===== src/rtl/lp_pkg.sv =====
// rtl/lp_pkg.sv - shared line-state, FSM-state and escape command encodings
package lp_pkg;

    localparam logic [1:0] LP11 = 2'b11;
    localparam logic [1:0] LP10 = 2'b10;
    localparam logic [1:0] LP01 = 2'b01;
    localparam logic [1:0] LP00 = 2'b00;

    localparam logic [3:0] ST_STOP      = 4'd0;
    localparam logic [3:0] ST_HS_RQST   = 4'd1;
    localparam logic [3:0] ST_LP_RQST   = 4'd2;
    localparam logic [3:0] ST_LP_YIELD  = 4'd3;
    localparam logic [3:0] ST_ESC_RQST  = 4'd4;
    localparam logic [3:0] ST_ESC_GO    = 4'd5;
    localparam logic [3:0] ST_CMD       = 4'd6;
    localparam logic [3:0] ST_LPDT      = 4'd7;
    localparam logic [3:0] ST_ULPS      = 4'd8;
    localparam logic [3:0] ST_TRIG_WAIT = 4'd9;
    localparam logic [3:0] ST_ERR_WAIT  = 4'd10;

    localparam logic [7:0] CMD_LPDT  = 8'hE1;
    localparam logic [7:0] CMD_ULPS  = 8'h1E;
    localparam logic [7:0] CMD_TRIG0 = 8'h62;
    localparam logic [7:0] CMD_TRIG1 = 8'h5D;
    localparam logic [7:0] CMD_TRIG2 = 8'h21;
    localparam logic [7:0] CMD_TRIG3 = 8'hA0;

    function automatic logic is_trigger(input logic [7:0] code);
        return (code == CMD_TRIG0) || (code == CMD_TRIG1) ||
               (code == CMD_TRIG2) || (code == CMD_TRIG3);
    endfunction

endpackage


===== src/rtl/lp_line_filter.sv =====
// rtl/lp_line_filter.sv - 2-bit LP line synchronizer and glitch filter
module lp_line_filter
    import lp_pkg::*;
#(
    parameter int SYNC_STAGES = 2,
    parameter int FILT_CYC    = 4
) (
    input  logic       clk,
    input  logic       reset,
    input  logic [1:0] line,
    output logic [1:0] state
);

    localparam logic [3:0] FILT_LEN = 4'(FILT_CYC);

    logic [SYNC_STAGES-1:0][1:0] sync_q;
    logic [1:0]                  sample;
    logic [1:0]                  cand;
    logic [3:0]                  cnt;
    logic [3:0]                  run_len;

    assign sample = sync_q[SYNC_STAGES-1];

    // Length of the current run of identical samples, including this one
    always_comb begin
        run_len = (sample == cand) ? cnt + 4'd1 : 4'd1;
    end

    // Metastability chain; idle line level is 11
    always_ff @(posedge clk) begin
        if (reset) begin
            sync_q <= {SYNC_STAGES{LP11}};
        end else begin
            sync_q <= {sync_q[SYNC_STAGES-2:0], line};
        end
    end

    // Accept a new line state only after a long enough stable run
    always_ff @(posedge clk) begin
        if (reset) begin
            state <= LP11;
            cand  <= LP11;
            cnt   <= '0;
        end else begin
            cand <= sample;
            if (sample == state) begin
                cnt <= '0;
            end else if (run_len >= FILT_LEN) begin
                state <= sample;
                cnt   <= '0;
            end else begin
                cnt <= run_len;
            end
        end
    end

endmodule


===== src/rtl/lp_escape_rx.sv =====
// rtl/lp_escape_rx.sv - LP escape-mode receiver: request sequences, command, LPDT and ULPS decode
module lp_escape_rx
    import lp_pkg::*;
#(
    parameter int SYNC_STAGES = 2,
    parameter int FILT_CYC    = 4
) (
    input  logic       i_CLK_100MHZ,
    input  logic       i_reset,
    input  logic       i_lp_p,
    input  logic       i_lp_n,
    output logic [1:0] o_lp_state,
    output logic       o_stop,
    output logic       o_hs_req,
    output logic       o_lpdt,
    output logic       o_ulps,
    output logic [7:0] o_byte,
    output logic       o_byte_valid,
    output logic       o_trigger,
    output logic [7:0] o_trig_code,
    output logic       o_eot,
    output logic       o_err_esc,
    output logic       o_err_sync,
    output logic       o_err_ctrl
);

    logic [1:0] lp_state;
    logic [1:0] lp_prev;
    logic [3:0] state;
    logic [2:0] bit_cnt;
    logic [6:0] shreg;
    logic       line_change;
    logic       decoding;
    logic       mark_now;
    logic       rx_bit;
    logic [7:0] rx_byte;
    logic       seq_ok;
    logic [3:0] seq_next;

    lp_line_filter #(
        .SYNC_STAGES (SYNC_STAGES),
        .FILT_CYC    (FILT_CYC)
    ) u_line_filter (
        .clk   (i_CLK_100MHZ),
        .reset (i_reset),
        .line  ({i_lp_p, i_lp_n}),
        .state (lp_state)
    );

    assign o_lp_state  = lp_state;
    assign o_stop      = (state == ST_STOP);
    assign o_lpdt      = (state == ST_LPDT);
    assign o_ulps      = (state == ST_ULPS);
    assign line_change = (lp_state != lp_prev);
    assign decoding    = (state == ST_ESC_GO) || (state == ST_CMD) || (state == ST_LPDT);
    assign mark_now    = (lp_state == LP10) || (lp_state == LP01);
    // The mark that preceded the current space carries the bit value
    assign rx_bit      = (lp_prev == LP10);
    assign rx_byte     = {rx_bit, shreg};

    // Legal next hop of the request/entry handshakes for the new line state
    always_comb begin
        seq_ok   = 1'b0;
        seq_next = ST_ERR_WAIT;
        case (state)
            ST_STOP: begin
                if (lp_state == LP10) begin
                    seq_ok   = 1'b1;
                    seq_next = ST_LP_RQST;
                end else if (lp_state == LP01) begin
                    seq_ok   = 1'b1;
                    seq_next = ST_HS_RQST;
                end
            end
            ST_HS_RQST: begin
                seq_ok   = (lp_state == LP00);
                seq_next = ST_ERR_WAIT;
            end
            ST_LP_RQST: begin
                seq_ok   = (lp_state == LP00);
                seq_next = ST_LP_YIELD;
            end
            ST_LP_YIELD: begin
                seq_ok   = (lp_state == LP01);
                seq_next = ST_ESC_RQST;
            end
            ST_ESC_RQST: begin
                seq_ok   = (lp_state == LP00);
                seq_next = ST_ESC_GO;
            end
            default: begin
                seq_ok   = 1'b0;
                seq_next = ST_ERR_WAIT;
            end
        endcase
    end

    // Line-event driven protocol FSM with byte assembly and one-cycle event pulses
    always_ff @(posedge i_CLK_100MHZ) begin
        if (i_reset) begin
            state        <= ST_STOP;
            lp_prev      <= LP11;
            bit_cnt      <= '0;
            shreg        <= '0;
            o_byte       <= '0;
            o_trig_code  <= '0;
            o_hs_req     <= 1'b0;
            o_byte_valid <= 1'b0;
            o_trigger    <= 1'b0;
            o_eot        <= 1'b0;
            o_err_esc    <= 1'b0;
            o_err_sync   <= 1'b0;
            o_err_ctrl   <= 1'b0;
        end else begin
            lp_prev      <= lp_state;
            o_hs_req     <= 1'b0;
            o_byte_valid <= 1'b0;
            o_trigger    <= 1'b0;
            o_eot        <= 1'b0;
            o_err_esc    <= 1'b0;
            o_err_sync   <= 1'b0;
            o_err_ctrl   <= 1'b0;
            if (!decoding) begin
                bit_cnt <= '0;
                shreg   <= '0;
            end
            if (line_change) begin
                case (state)
                    ST_STOP, ST_HS_RQST, ST_LP_RQST, ST_LP_YIELD, ST_ESC_RQST: begin
                        if (lp_state == LP11) begin
                            state <= ST_STOP;
                        end else if (seq_ok) begin
                            state    <= seq_next;
                            o_hs_req <= (state == ST_HS_RQST);
                        end else begin
                            o_err_ctrl <= 1'b1;
                            state      <= ST_ERR_WAIT;
                        end
                    end
                    ST_ESC_GO, ST_CMD, ST_LPDT: begin
                        if (mark_now) begin
                            if (lp_prev != LP00) begin
                                o_err_ctrl <= 1'b1;
                                state      <= ST_ERR_WAIT;
                            end else if (state == ST_ESC_GO) begin
                                state <= ST_CMD;
                            end
                        end else if (lp_state == LP00) begin
                            shreg   <= rx_byte[7:1];
                            bit_cnt <= bit_cnt + 3'd1;
                            if (bit_cnt == 3'd7) begin
                                if (state == ST_LPDT) begin
                                    o_byte       <= rx_byte;
                                    o_byte_valid <= 1'b1;
                                end else if (rx_byte == CMD_LPDT) begin
                                    state <= ST_LPDT;
                                end else if (rx_byte == CMD_ULPS) begin
                                    state <= ST_ULPS;
                                end else if (is_trigger(rx_byte)) begin
                                    o_trig_code <= rx_byte;
                                    o_trigger   <= 1'b1;
                                    state       <= ST_TRIG_WAIT;
                                end else begin
                                    o_err_esc <= 1'b1;
                                    state     <= ST_ERR_WAIT;
                                end
                            end
                        end else begin
                            // Line returned to 11: clean only if it followed a mark on a byte boundary
                            if (lp_prev == LP00) begin
                                o_err_ctrl <= 1'b1;
                            end else if (bit_cnt == 3'd0) begin
                                o_eot <= 1'b1;
                            end else begin
                                o_err_sync <= 1'b1;
                            end
                            state <= ST_STOP;
                        end
                    end
                    ST_ULPS, ST_TRIG_WAIT: begin
                        if (lp_state == LP11) begin
                            o_eot <= 1'b1;
                            state <= ST_STOP;
                        end
                    end
                    ST_ERR_WAIT: begin
                        if (lp_state == LP11) begin
                            state <= ST_STOP;
                        end
                    end
                    default: begin
                        state <= ST_STOP;
                    end
                endcase
            end
        end
    end

endmodule


===== config.mk =====
export PLATFORM = asap7
export DESIGN_NAME = lp_escape_rx
export DESIGN_NICKNAME = d
export VERILOG_FILES = /design/src/rtl/lp_pkg.sv /design/src/rtl/lp_line_filter.sv /design/src/rtl/lp_escape_rx.sv
export SDC_FILE = /design/constraint.sdc
export NUM_CORES = 1
export LEC_CHECK = 0
export BUFFER_PORTS_ARGS = -buffer_cell BUFx3_ASAP7_75t_R
export CORE_UTILIZATION = 63
export CORNER = BC
export DETAILED_ROUTE_END_ITERATION = 8
export GPL_ROUTABILITY_DRIVEN = 0
export PLACE_DENSITY = 0.93
export SLEW_MARGIN = 5
export SYNTH_ARGS = -nofsm -noshare
export SYNTH_HDL_FRONTEND = slang
export SYNTH_SLANG_ARGS = --single-unit

===== constraint.sdc =====
# times in ps, capacitances in fF
create_clock -name i_CLK_100MHZ -period 420 [get_ports i_CLK_100MHZ]
set_clock_uncertainty 20 [all_clocks]
set_input_delay 84 -clock i_CLK_100MHZ [delete_from_list [all_inputs] [get_ports i_CLK_100MHZ]]
set_output_delay 84 -clock i_CLK_100MHZ [all_outputs]
set_load 2 [all_outputs]

==> flow_metrics.env, run 1 <==
export IMPL_required_ps=434
export IMPL_drt_pass1_iter_count=4
export IMPL_preCtsSetupSlack_ps=122.8
export IMPL_overflow=0
export IMPL_postCtsHoldBufs=0
export IMPL_row_count=28
export IMPL_r2r_end="o_trig_code[3]"
export IMPL_rr_startpoint="u_line_filter.state[1]"
export IMPL_tns_ps=0
export IMPL_vias=2699
export IMPL_p_sw_uw=127.1
export IMPL_switching_share_pct=29.72
export IMPL_power_density_nw_per_um2=10090
export IMPL_hold_path_class="flip-flop to flip-flop"
export IMPL_clk_latency_ps=43
export IMPL_synth_ff_type="DFFHQNx1"
export IMPL_clock_sinks=51
export IMPL_final_setup_viol_count=0
export IMPL_wl_microns=667
export IMPL_cts_resized=0
export IMPL_num_io_pins=32
export IMPL_max_stage_delay_ps=48
export IMPL_die_h_microns=9.823
export IMPL_ant_nets=0
export IMPL_io_buffers=31
export IMPL_start_util_pct=65.60
export IMPL_cp_arrival_ps=317
export IMPL_ys_warn_count=1
export IMPL_clockPowerShare_pct=27.6
export IMPL_critPathKind="flip-flop to flip-flop"
export IMPL_drv_slew=0
export IMPL_r2r_slack_ps=117
export IMPL_hp_start="u_line_filter.sync_q[0]"
export IMPL_synth_area_sq_um=38.56
export IMPL_timing_fmax_mhz=3298
export IMPL_worst_slew_pin_slew_ps=145.5
export IMPL_synth_top_area_share_pct=38.56
export IMPL_status="complete, no violations"
export IMPL_cts_buffers=5
export IMPL_synthTopCellsByArea="DFFHQNx1 39%, OA211x2 8.2%, NAND2x1 6.4%"
export IMPL_via_per_inst=7.065
export IMPL_wl_m2_microns=246
export IMPL_slew_headroom_pct=54.55
export IMPL_synth_seq_cells=51
export IMPL_clk_pin_slew_ps=35
export IMPL_drtIter0Drc=57
export IMPL_seq_area_frac_synth_pct=38.56
export IMPL_final_area_sq_um=42.38
export IMPL_post_cts_setup_buffer_count=0
export IMPL_hold_viol_final=0
export IMPL_path_cells="BUFx3 -> AND2x2 -> NAND2x1 -> OR2x2 -> OR5x1 -> NOR2x1 -> OA211x2"
export IMPL_area_delta_synth_final_pct=9.906
export IMPL_period_needed_ps=303.2
export IMPL_fin_crit_sh_pct=72.20
export IMPL_final_core_util_pct=72.10
export IMPL_peakVddDrop_mv=3.665
export IMPL_cp_top_family="simple AND/OR/NAND/NOR gates"
export IMPL_rsz0062_at_grt="no"
export IMPL_grt_max_degree=30
export IMPL_cts_buffer_depth=2
export IMPL_wl_m3_microns=331
export IMPL_start_kind="flip-flop"
export IMPL_cpMaxStageDelayCell="OR5x1"
export IMPL_synth_area_per_cell_sq_um=0.1264
export IMPL_critPathMaxFanout=18
export IMPL_drive_gt1_share_pct=32.21
export IMPL_post_drt_wl_per_cell_microns=1.746
export IMPL_synth_async_reset_ratio_pct=0
export IMPL_die_width_microns=9.823
export IMPL_intPower_uw=300.6
export IMPL_fp_dieArea_sq_um=96.49
export IMPL_cts_tree="done"
export IMPL_min_path_cells=1
export IMPL_combPwrFrac_pct=24.1
export IMPL_dpl_cell_area_sq_um=41.36
export IMPL_grt_pass1_vias=2423
export IMPL_hold_ws_ps=9.351
export IMPL_power_frac_seq_pct=48.3
export IMPL_cts_root_buf="BUFx2"
export IMPL_worstPathBufferInverterCount=1
export IMPL_dr_wl_m4_microns=70
export IMPL_final_nets=329
export IMPL_setup_slack_ps=116.8
export IMPL_h_tree_depth=2
export IMPL_ys_types=35
export IMPL_coreArea_sq_um=58.79
export IMPL_syn_inst=305
export IMPL_drt_drc_violations_left=0
export IMPL_diodes=0
export IMPL_min_to="u_line_filter.sample[0]"
export IMPL_grt_usage_pct=8.658
export IMPL_dp_hpwl_microns=486.4
export IMPL_p_leak_nw=28.06
export IMPL_nFillCells=308
export IMPL_end_kind="flip-flop"
export IMPL_maxCapViolCount=0
export IMPL_grt_pass1_wl_microns=1109
export IMPL_r2r_worst_path_cells=7
export IMPL_yosysTopAreaCell="DFFHQNx1"
power by group through the flow:
stage | registers [mW] | clock network [mW] | logic, mW
global route | 0.208 | 0.123 | 0.107
floorplan | 0.204 | 0 | 0.103
global placement | 0.213 | 0 | 0.102
finish | 0.207 | 0.118 | 0.103
CTS | 0.206 | 0.119 | 0.103
detailed placement | 0.213 | 0 | 0.103
Yosys cell counts (all sizes together) (2+ instances only):
cell type / number
INV: 42
XOR2: 4
NAND3: 2
OA21: 3
NOR2: 7
OA211: 27
AND2: 13
OAI21: 9
NAND2: 30
XNOR2: 7
OR3: 13
OR2: 3
AO32: 2
AND5: 5
DFFHQN: 51
AND4: 9
AND3: 23
AO21: 18
OR5: 2
OR4: 4
AOI221: 2
BUF: 21
AO22: 2
cell type report:
class                      count  area [sq um]  share of cell area, %
clock buffer                   7        0.9185                  2.167
clock inverter                 1        0.1021                 0.2408
inverter                      42         1.895                  4.472
multi-input combinational    190         19.99                  47.16
sequential                    51         14.87                  35.09
tap                           56         1.633                  3.853
tie                            2       0.08748                 0.2064
timing repair buffer          33         2.887                  6.811
worst max-delay path by stage:
stage | start | endpoint | slack [ps] | depth (start not counted)
floorplan | shreg[5] | o_trig_code[0] | 181 | 6
global placement | u_line_filter.state[1] | o_trig_code[6] | 128 | 7
detailed placement | u_line_filter.state[1] | o_trig_code[2] | 123 | 7
CTS | u_line_filter.state[1] | o_trig_code[2] | 120 | 7
global route | u_line_filter.state[1] | o_trig_code[3] | 108 | 7
finish | u_line_filter.state[1] | o_trig_code[3] | 117 | 7
logic make-up after synthesis:
kind of cell	after synthesis	share of synthesized area, %
flip-flops	51	38.56
buffers and inverters	63	9.490
other	1	0.1134
adder cells (fa/ha/maj)	1	0.3403
AND/OR/NAND/NOR	112	27.45
AO/OA/AOI/OAI	66	19.47
XOR/XNOR	11	4.575
cell usage in the layout (no fill, tap or decap), types with 3 or more instances in the layout:
cell / synthesis / routed
AND2x2: 12 / 12
AND3x1: 23 / 23
AND4x1: 9 / 9
AND5x1: 5 / 5
AO21x1: 18 / 18
BUFx2: 13 / 5
BUFx3: 6 / 33
DFFHQNx1: 51 / 51
INVx1: 39 / 39
NAND2x1: 28 / 28
NOR2x1: 7 / 7
OA211x2: 27 / 27
OA21x2: 3 / 3
OAI21x1: 9 / 9
OR2x2: 3 / 3
OR3x1: 13 / 13
OR4x1: 4 / 4
XNOR2x2: 7 / 7
XOR2x2: 4 / 4
sequential cells by signal (all words and copies together) (netlist names), 2 cells and up:
| register | flops |
|---|---|
| o_byte | 8 |
| u_line_filter.cand | 2 |
| u_line_filter.sync_q | 2 |
| u_line_filter.sample | 2 |
| bit_cnt | 3 |
| state | 4 |
| u_line_filter.state | 2 |
| shreg | 7 |
| o_trig_code | 8 |
| u_line_filter.cnt | 4 |
| lp_prev | 2 |
stage by stage:
step | power [mW] | cells
CTS | 0.4285 | 382
global route | 0.4376 | 382
global placement | 0.3148 | 374
finish | 0.4277 | 382
detailed placement | 0.3159 | 374
floorplan | 0.3067 | 306
metal layers:
metal,up-vias,GRT usage [%],part of all wire [%]
M1,1080,-,-
M2,1375,19.96,37
M3,218,17.39,50
M4,26,2.247,10
M5,0,2.342,2.8
M6,0,0,0
M7,-,0,0
(Power assumes the default switching activity.)
==> run 2, diff against run 1 <==
CORE_UTILIZATION = 59   (was 63)
PLACE_DENSITY = 0.89   (was 0.93)
clock period = 300 ps   (was 420 ps; I/O delays follow)
==> run 2 against run 1 <==
  * Sequential share of layout area decreased by 0.36 points
  * Cell area increased by 1.0%
  * Final cell count is 1.8% higher
  * Largest power group unchanged
  * Register-to-register slack got worse by 74 ps
  * Critical path depth shrank 3
  * Global-route usage is 0.29 points lower
  * Count of clock-buffer cells in the layout fell by 1
  * Worst setup slack got worse by 81 ps
  * Combinational power grew 52%
  * Total power increased by 38%
  * First-iteration DRC count rose by 84%
  * Non-clock buffer count up 6
==> flow_metrics.env, run 2 (synthesized netlist as in run 1, its figures left out) <==
export IMPL_status="complete, no violations"
export IMPL_num_io_pins=32
export IMPL_cts_root_buf="BUFx2"
export IMPL_cp_startpoint="state[3]"
export IMPL_wl_m2_microns=239
export IMPL_cpMaxStageDelayCell="DFFHQNx1"
export IMPL_dr_wl_m4_microns=74
export IMPL_row_count=29
export IMPL_worst_slew_pin_slew_ps=78.16
export IMPL_p_leak_nw=28.68
export IMPL_post_drt_wl_per_cell_microns=1.679
export IMPL_r2r_slack_ps=43
export IMPL_end_kind="primary output"
export IMPL_grt_usage_pct=8.372
export IMPL_ant_nets=0
export IMPL_drv_slew=0
export IMPL_grt_max_degree=20
export IMPL_nFillCells=319
export IMPL_critPathMaxFanout=10
export IMPL_min_to="state[2]"
export IMPL_clk_pin_slew_ps=34
export IMPL_drtIter0Drc=105
export IMPL_die_h_microns=10.08
export IMPL_drt_drc_violations_left=0
export IMPL_max_stage_delay_ps=65
export IMPL_cts_buffer_depth=2
export IMPL_final_nets=335
export IMPL_grt_pass1_vias=2469
export IMPL_slew_headroom_pct=75.57
export IMPL_vias=2742
export IMPL_diodes=0
export IMPL_period_needed_ps=264.4
export IMPL_hold_ws_ps=5.901
export IMPL_mostFrequentLayoutCell="DFFHQNx1"
export IMPL_die_width_microns=10.08
export IMPL_overflow=0
export IMPL_multi_input_comb_area_sq_um=19.99
export IMPL_drive_gt1_share_pct=33.23
export IMPL_postCtsHoldBufs=0
export IMPL_hold_viol_final=0
export IMPL_cts_tree="done"
export IMPL_wl_microns=653
export IMPL_peakVddDrop_mv=3.768
export IMPL_path_cells="INVx3 -> OR4x1 -> INVx2 -> BUFx3"
export IMPL_post_cts_setup_buffer_count=0
export IMPL_clk_latency_ps=42
export IMPL_via_per_inst=7.049
export IMPL_coreArea_sq_um=63.00
export IMPL_tns_ps=0
export IMPL_start_util_pct=61.21
export IMPL_cts_resized=0
export IMPL_power_density_nw_per_um2=13790
export IMPL_critPathKind="flip-flop to primary output"
export IMPL_rsz0062_at_grt="no"
export IMPL_drt_pass1_iter_count=4
export IMPL_maxCapViolCount=0
export IMPL_rr_startpoint="lp_prev[0]"
export IMPL_reg_top3="o_byte x8, o_trig_code x8, shreg x7"
export IMPL_h_tree_depth=2
export IMPL_cts_buffers=5
export IMPL_grt_pass1_wl_microns=1104
export IMPL_required_ps=220
export IMPL_hold_path_class="primary input to flip-flop"
export IMPL_start_kind="flip-flop"
export IMPL_r2r_worst_path_cells=6
export IMPL_regArea_sq_um=14.87
export IMPL_cp_arrival_ps=184
export IMPL_wl_m3_microns=315
export IMPL_final_setup_viol_count=0
export IMPL_min_path_cells=2
export IMPL_mostFrequentLayoutCells="51 x DFFHQNx1, 39 x INVx1, 39 x BUFx3"
export IMPL_hp_start="i_reset"
export IMPL_fp_dieArea_sq_um=101.7
export IMPL_dp_hpwl_microns=480.9
export IMPL_clock_sinks=51
export IMPL_timing_fmax_mhz=3782
export IMPL_r2r_end="o_trig_code[2]"
export IMPL_fin_crit_sh_pct=88.15
export IMPL_area_delta_synth_final_pct=11.04
export IMPL_io_buffers=31
[run 2: per-layer routing]
| layer | vias up | global-route usage (%) | share of wire [%] |
|---|---|---|---|
| M7 | - | 0 | 0 |
| M6 | 0 | 0 | 0 |
| M5 | 0 | 2.874 | 3.7 |
| M4 | 34 | 2.474 | 11 |
| M3 | 193 | 16.45 | 48 |
| M2 | 1424 | 19.06 | 37 |
| M1 | 1091 | - | - |
[run 2: where the power goes]
group / total [mW] / internal (mW) / switching, mW
clock: 0.152 / 0.0694 / 0.0824
combinational: 0.157 / 0.0772 / 0.0802
sequential: 0.281 / 0.268 / 0.0132
total: 0.591 / 0.415 / 0.176
[run 2: through the flow]
step                      setup WS, ps  cells  utilization, %  total power, mW  instance area, sq um
after floorplan                  61.28    306               -           0.4294                 38.61
after global placement           49.45    382           66.58           0.4457                 41.95
after detailed placement         46.27    382           66.58           0.4469                 41.95
after CTS                        36.97    389           67.97           0.5906                 42.82
after global routing             29.67    389           67.97           0.6053                 42.82
final                            35.56    389           67.97           0.5906                 42.82
[run 2: critical path, delay by kind of cell, from the launching register on]
family        cells  cell delay (ps)
buf+inv           3               38
flops             1               65
simple gates      1               37
[run 2: final cells by class]
| cell class | instances | share of cell area, % |
|---|---|---|
| clock inverters | 1 | 0.1702 |
| clock buffers | 6 | 1.873 |
| well taps | 58 | 3.950 |
| multi-input cells | 190 | 46.68 |
| flip-flops and latches | 51 | 34.73 |
| repair buffers | 39 | 7.967 |
| tie cells | 2 | 0.2043 |
| inverters | 42 | 4.426 |
[run 2: worst max-delay path by stage]
| stage | end | slack, ps | depth (start not counted) |
|---|---|---|---|
| 2_1_floorplan | o_trig_code[0] | 61 | 6 |
| 3_3_place_gp | o_trig_code[3] | 49 | 6 |
| 3_5_place_dp | o_trig_code[3] | 46 | 6 |
| 4_1_cts | o_lpdt | 37 | 4 |
| 5_1_grt | o_lpdt | 30 | 4 |
| 6_report | o_lpdt | 36 | 4 |
==> run 3, diff against run 2 <==
==> constraint.sdc (replaced) <==
# times in ps, capacitances in fF
create_clock -name i_CLK_100MHZ -period 300 [get_ports i_CLK_100MHZ]
set_clock_uncertainty 20 [all_clocks]
set_input_delay 90 -clock i_CLK_100MHZ [delete_from_list [all_inputs] [get_ports i_CLK_100MHZ]]
set_output_delay 90 -clock i_CLK_100MHZ [all_outputs]
set_load 2 [all_outputs]
==> run 3 against run 2 <==
  * Die area stayed put
  * Global-route usage shrank 0.26 points
  * Sequential power hardly changed
  * Count of clock-buffer cells in the layout did not move
  * Maximum frequency decreased by 9.3%
  * Utilization unchanged
  * Final cell count stayed put
  * Register-to-register slack hardly changed
  * Combinational power barely moved
  * Sequential share of layout area did not move
  * Largest power group unchanged
  * Largest cell class unchanged
  * Total power about the same
  * Critical path depth is 1 lower
  * Critical endpoint unchanged
==> flow_metrics.env, run 3 (synthesized netlist as in run 1, its figures left out) <==
export IMPL_grt_max_degree=18
export IMPL_clock_sinks=51
export IMPL_num_io_pins=32
export IMPL_grt_usage_pct=8.109
export IMPL_reg_top3="o_byte x8, o_trig_code x8, shreg x7"
export IMPL_wl_microns=657
export IMPL_grt_pass1_wl_microns=1078
export IMPL_dp_hpwl_microns=487.1
export IMPL_drive_gt1_share_pct=33.23
export IMPL_diodes=0
export IMPL_status="complete, no violations"
export IMPL_fin_crit_sh_pct=97.23
export IMPL_critPathKind="flip-flop to primary output"
export IMPL_timing_fmax_mhz=3428
export IMPL_cts_buffers=5
export IMPL_critPathMaxFanout=14
export IMPL_drt_pass1_iter_count=4
export IMPL_vias=2781
export IMPL_ant_nets=0
export IMPL_final_cells=389
export IMPL_start_kind="flip-flop"
export IMPL_via_per_inst=7.149
export IMPL_mostFrequentLayoutCell="DFFHQNx1"
export IMPL_power_density_nw_per_um2=13800
export IMPL_post_drt_wl_per_cell_microns=1.689
export IMPL_row_count=29
export IMPL_die_width_microns=10.08
export IMPL_die_h_microns=10.08
export IMPL_peakVddDrop_mv=4.359
export IMPL_clk_pin_slew_ps=33
export IMPL_drv_slew=0
export IMPL_p_leak_nw=28.68
export IMPL_cts_resized=0
export IMPL_overflow=0
export IMPL_rsz0062_at_grt="no"
export IMPL_required_ps=190
export IMPL_dp_cells=382
export IMPL_clk_latency_ps=43
export IMPL_fp_dieArea_sq_um=101.7
export IMPL_cts_tree="done"
export IMPL_cp_startpoint="state[2]"
export IMPL_coreArea_sq_um=63.00
export IMPL_final_nets=335
export IMPL_io_buffers=31
export IMPL_grt_pass1_vias=2437
export IMPL_cp_arrival_ps=182
export IMPL_cts_root_buf="BUFx2"
export IMPL_cts_buffer_depth=2
export IMPL_final_setup_viol_count=0
export IMPL_area_delta_synth_final_pct=11.04
export IMPL_end_kind="primary output"
export IMPL_hold_path_class="flip-flop to flip-flop"
export IMPL_h_tree_depth=2
export IMPL_post_cts_setup_buffer_count=0
export IMPL_period_needed_ps=291.7
export IMPL_worst_slew_pin_slew_ps=88.48
export IMPL_drtIter0Drc=75
export IMPL_tns_ps=0
export IMPL_slew_headroom_pct=72.35
export IMPL_postCtsHoldBufs=0
export IMPL_hold_viol_final=0
export IMPL_maxCapViolCount=0
export IMPL_hp_start="u_line_filter.sync_q[1]"
export IMPL_mostFrequentLayoutCells="51 x DFFHQNx1, 39 x INVx1, 39 x BUFx3"
export IMPL_rr_startpoint="lp_prev[1]"
export IMPL_drt_drc_violations_left=0
export IMPL_start_util_pct=61.21
-- run 3: where the power goes --
group / leakage, nW / switching [mW] / internal (mW)
sequential: 8.05 / 0.0130 / 0.268
combinational: 19.9 / 0.0812 / 0.0774
clock: 0.723 / 0.0815 / 0.0693
total: 28.7 / 0.176 / 0.415
-- run 3: critical path: stages, from the launching register on --
cell and delay (ps):
DFFHQNx1 70, OR4x1 43, INVx2 10, BUFx3 14
-- run 3: worst paths after layout --
path	end	slack [ps]	cells after the start
worst max-delay path	o_lpdt	8	3
worst max register to register	o_trig_code[4]	43	6
worst min register to register	u_line_filter.sample[1]	10	1
worst min-delay path	u_line_filter.sample[1]	10	1
-- run 3: layer usage --
metal  up-vias  routed length [microns]  GRT usage, %
M6           0                        0             0
M2        1480                      255         18.70
M4          29                       58         1.946
M5           0                       22         2.325
M7           -                        0             0
M3         181                      321         16.42
M1        1091                        -             -
-- run 3: area by class of cell --
cell class                      count  area (sq um)
Fill cell                         311         20.18
Inverter                           42         1.895
Tap cell                           58         1.691
Clock inverter                      1       0.07290
Multi-Input combinational cell    190         19.99
Clock buffer                        6        0.8019
Sequential cell                    51         14.87
Tie cell                            2       0.08748
Timing Repair Buffer               39         3.412
-- run 3: stage by stage --
stage	hold WS, ps	power [mW]	util (%)	setup WS (ps)	cell area [sq um]
after CTS	9.606	0.5904	67.97	9.610	42.82
after floorplan	10.38	0.4294	-	61.28	38.61
final	9.911	0.5908	67.97	8.313	42.82
after detailed placement	10.82	0.4476	66.58	45.91	41.95
after global routing	11.39	0.6068	67.97	3.583	42.82
after global placement	10.59	0.4463	66.58	48.35	41.95
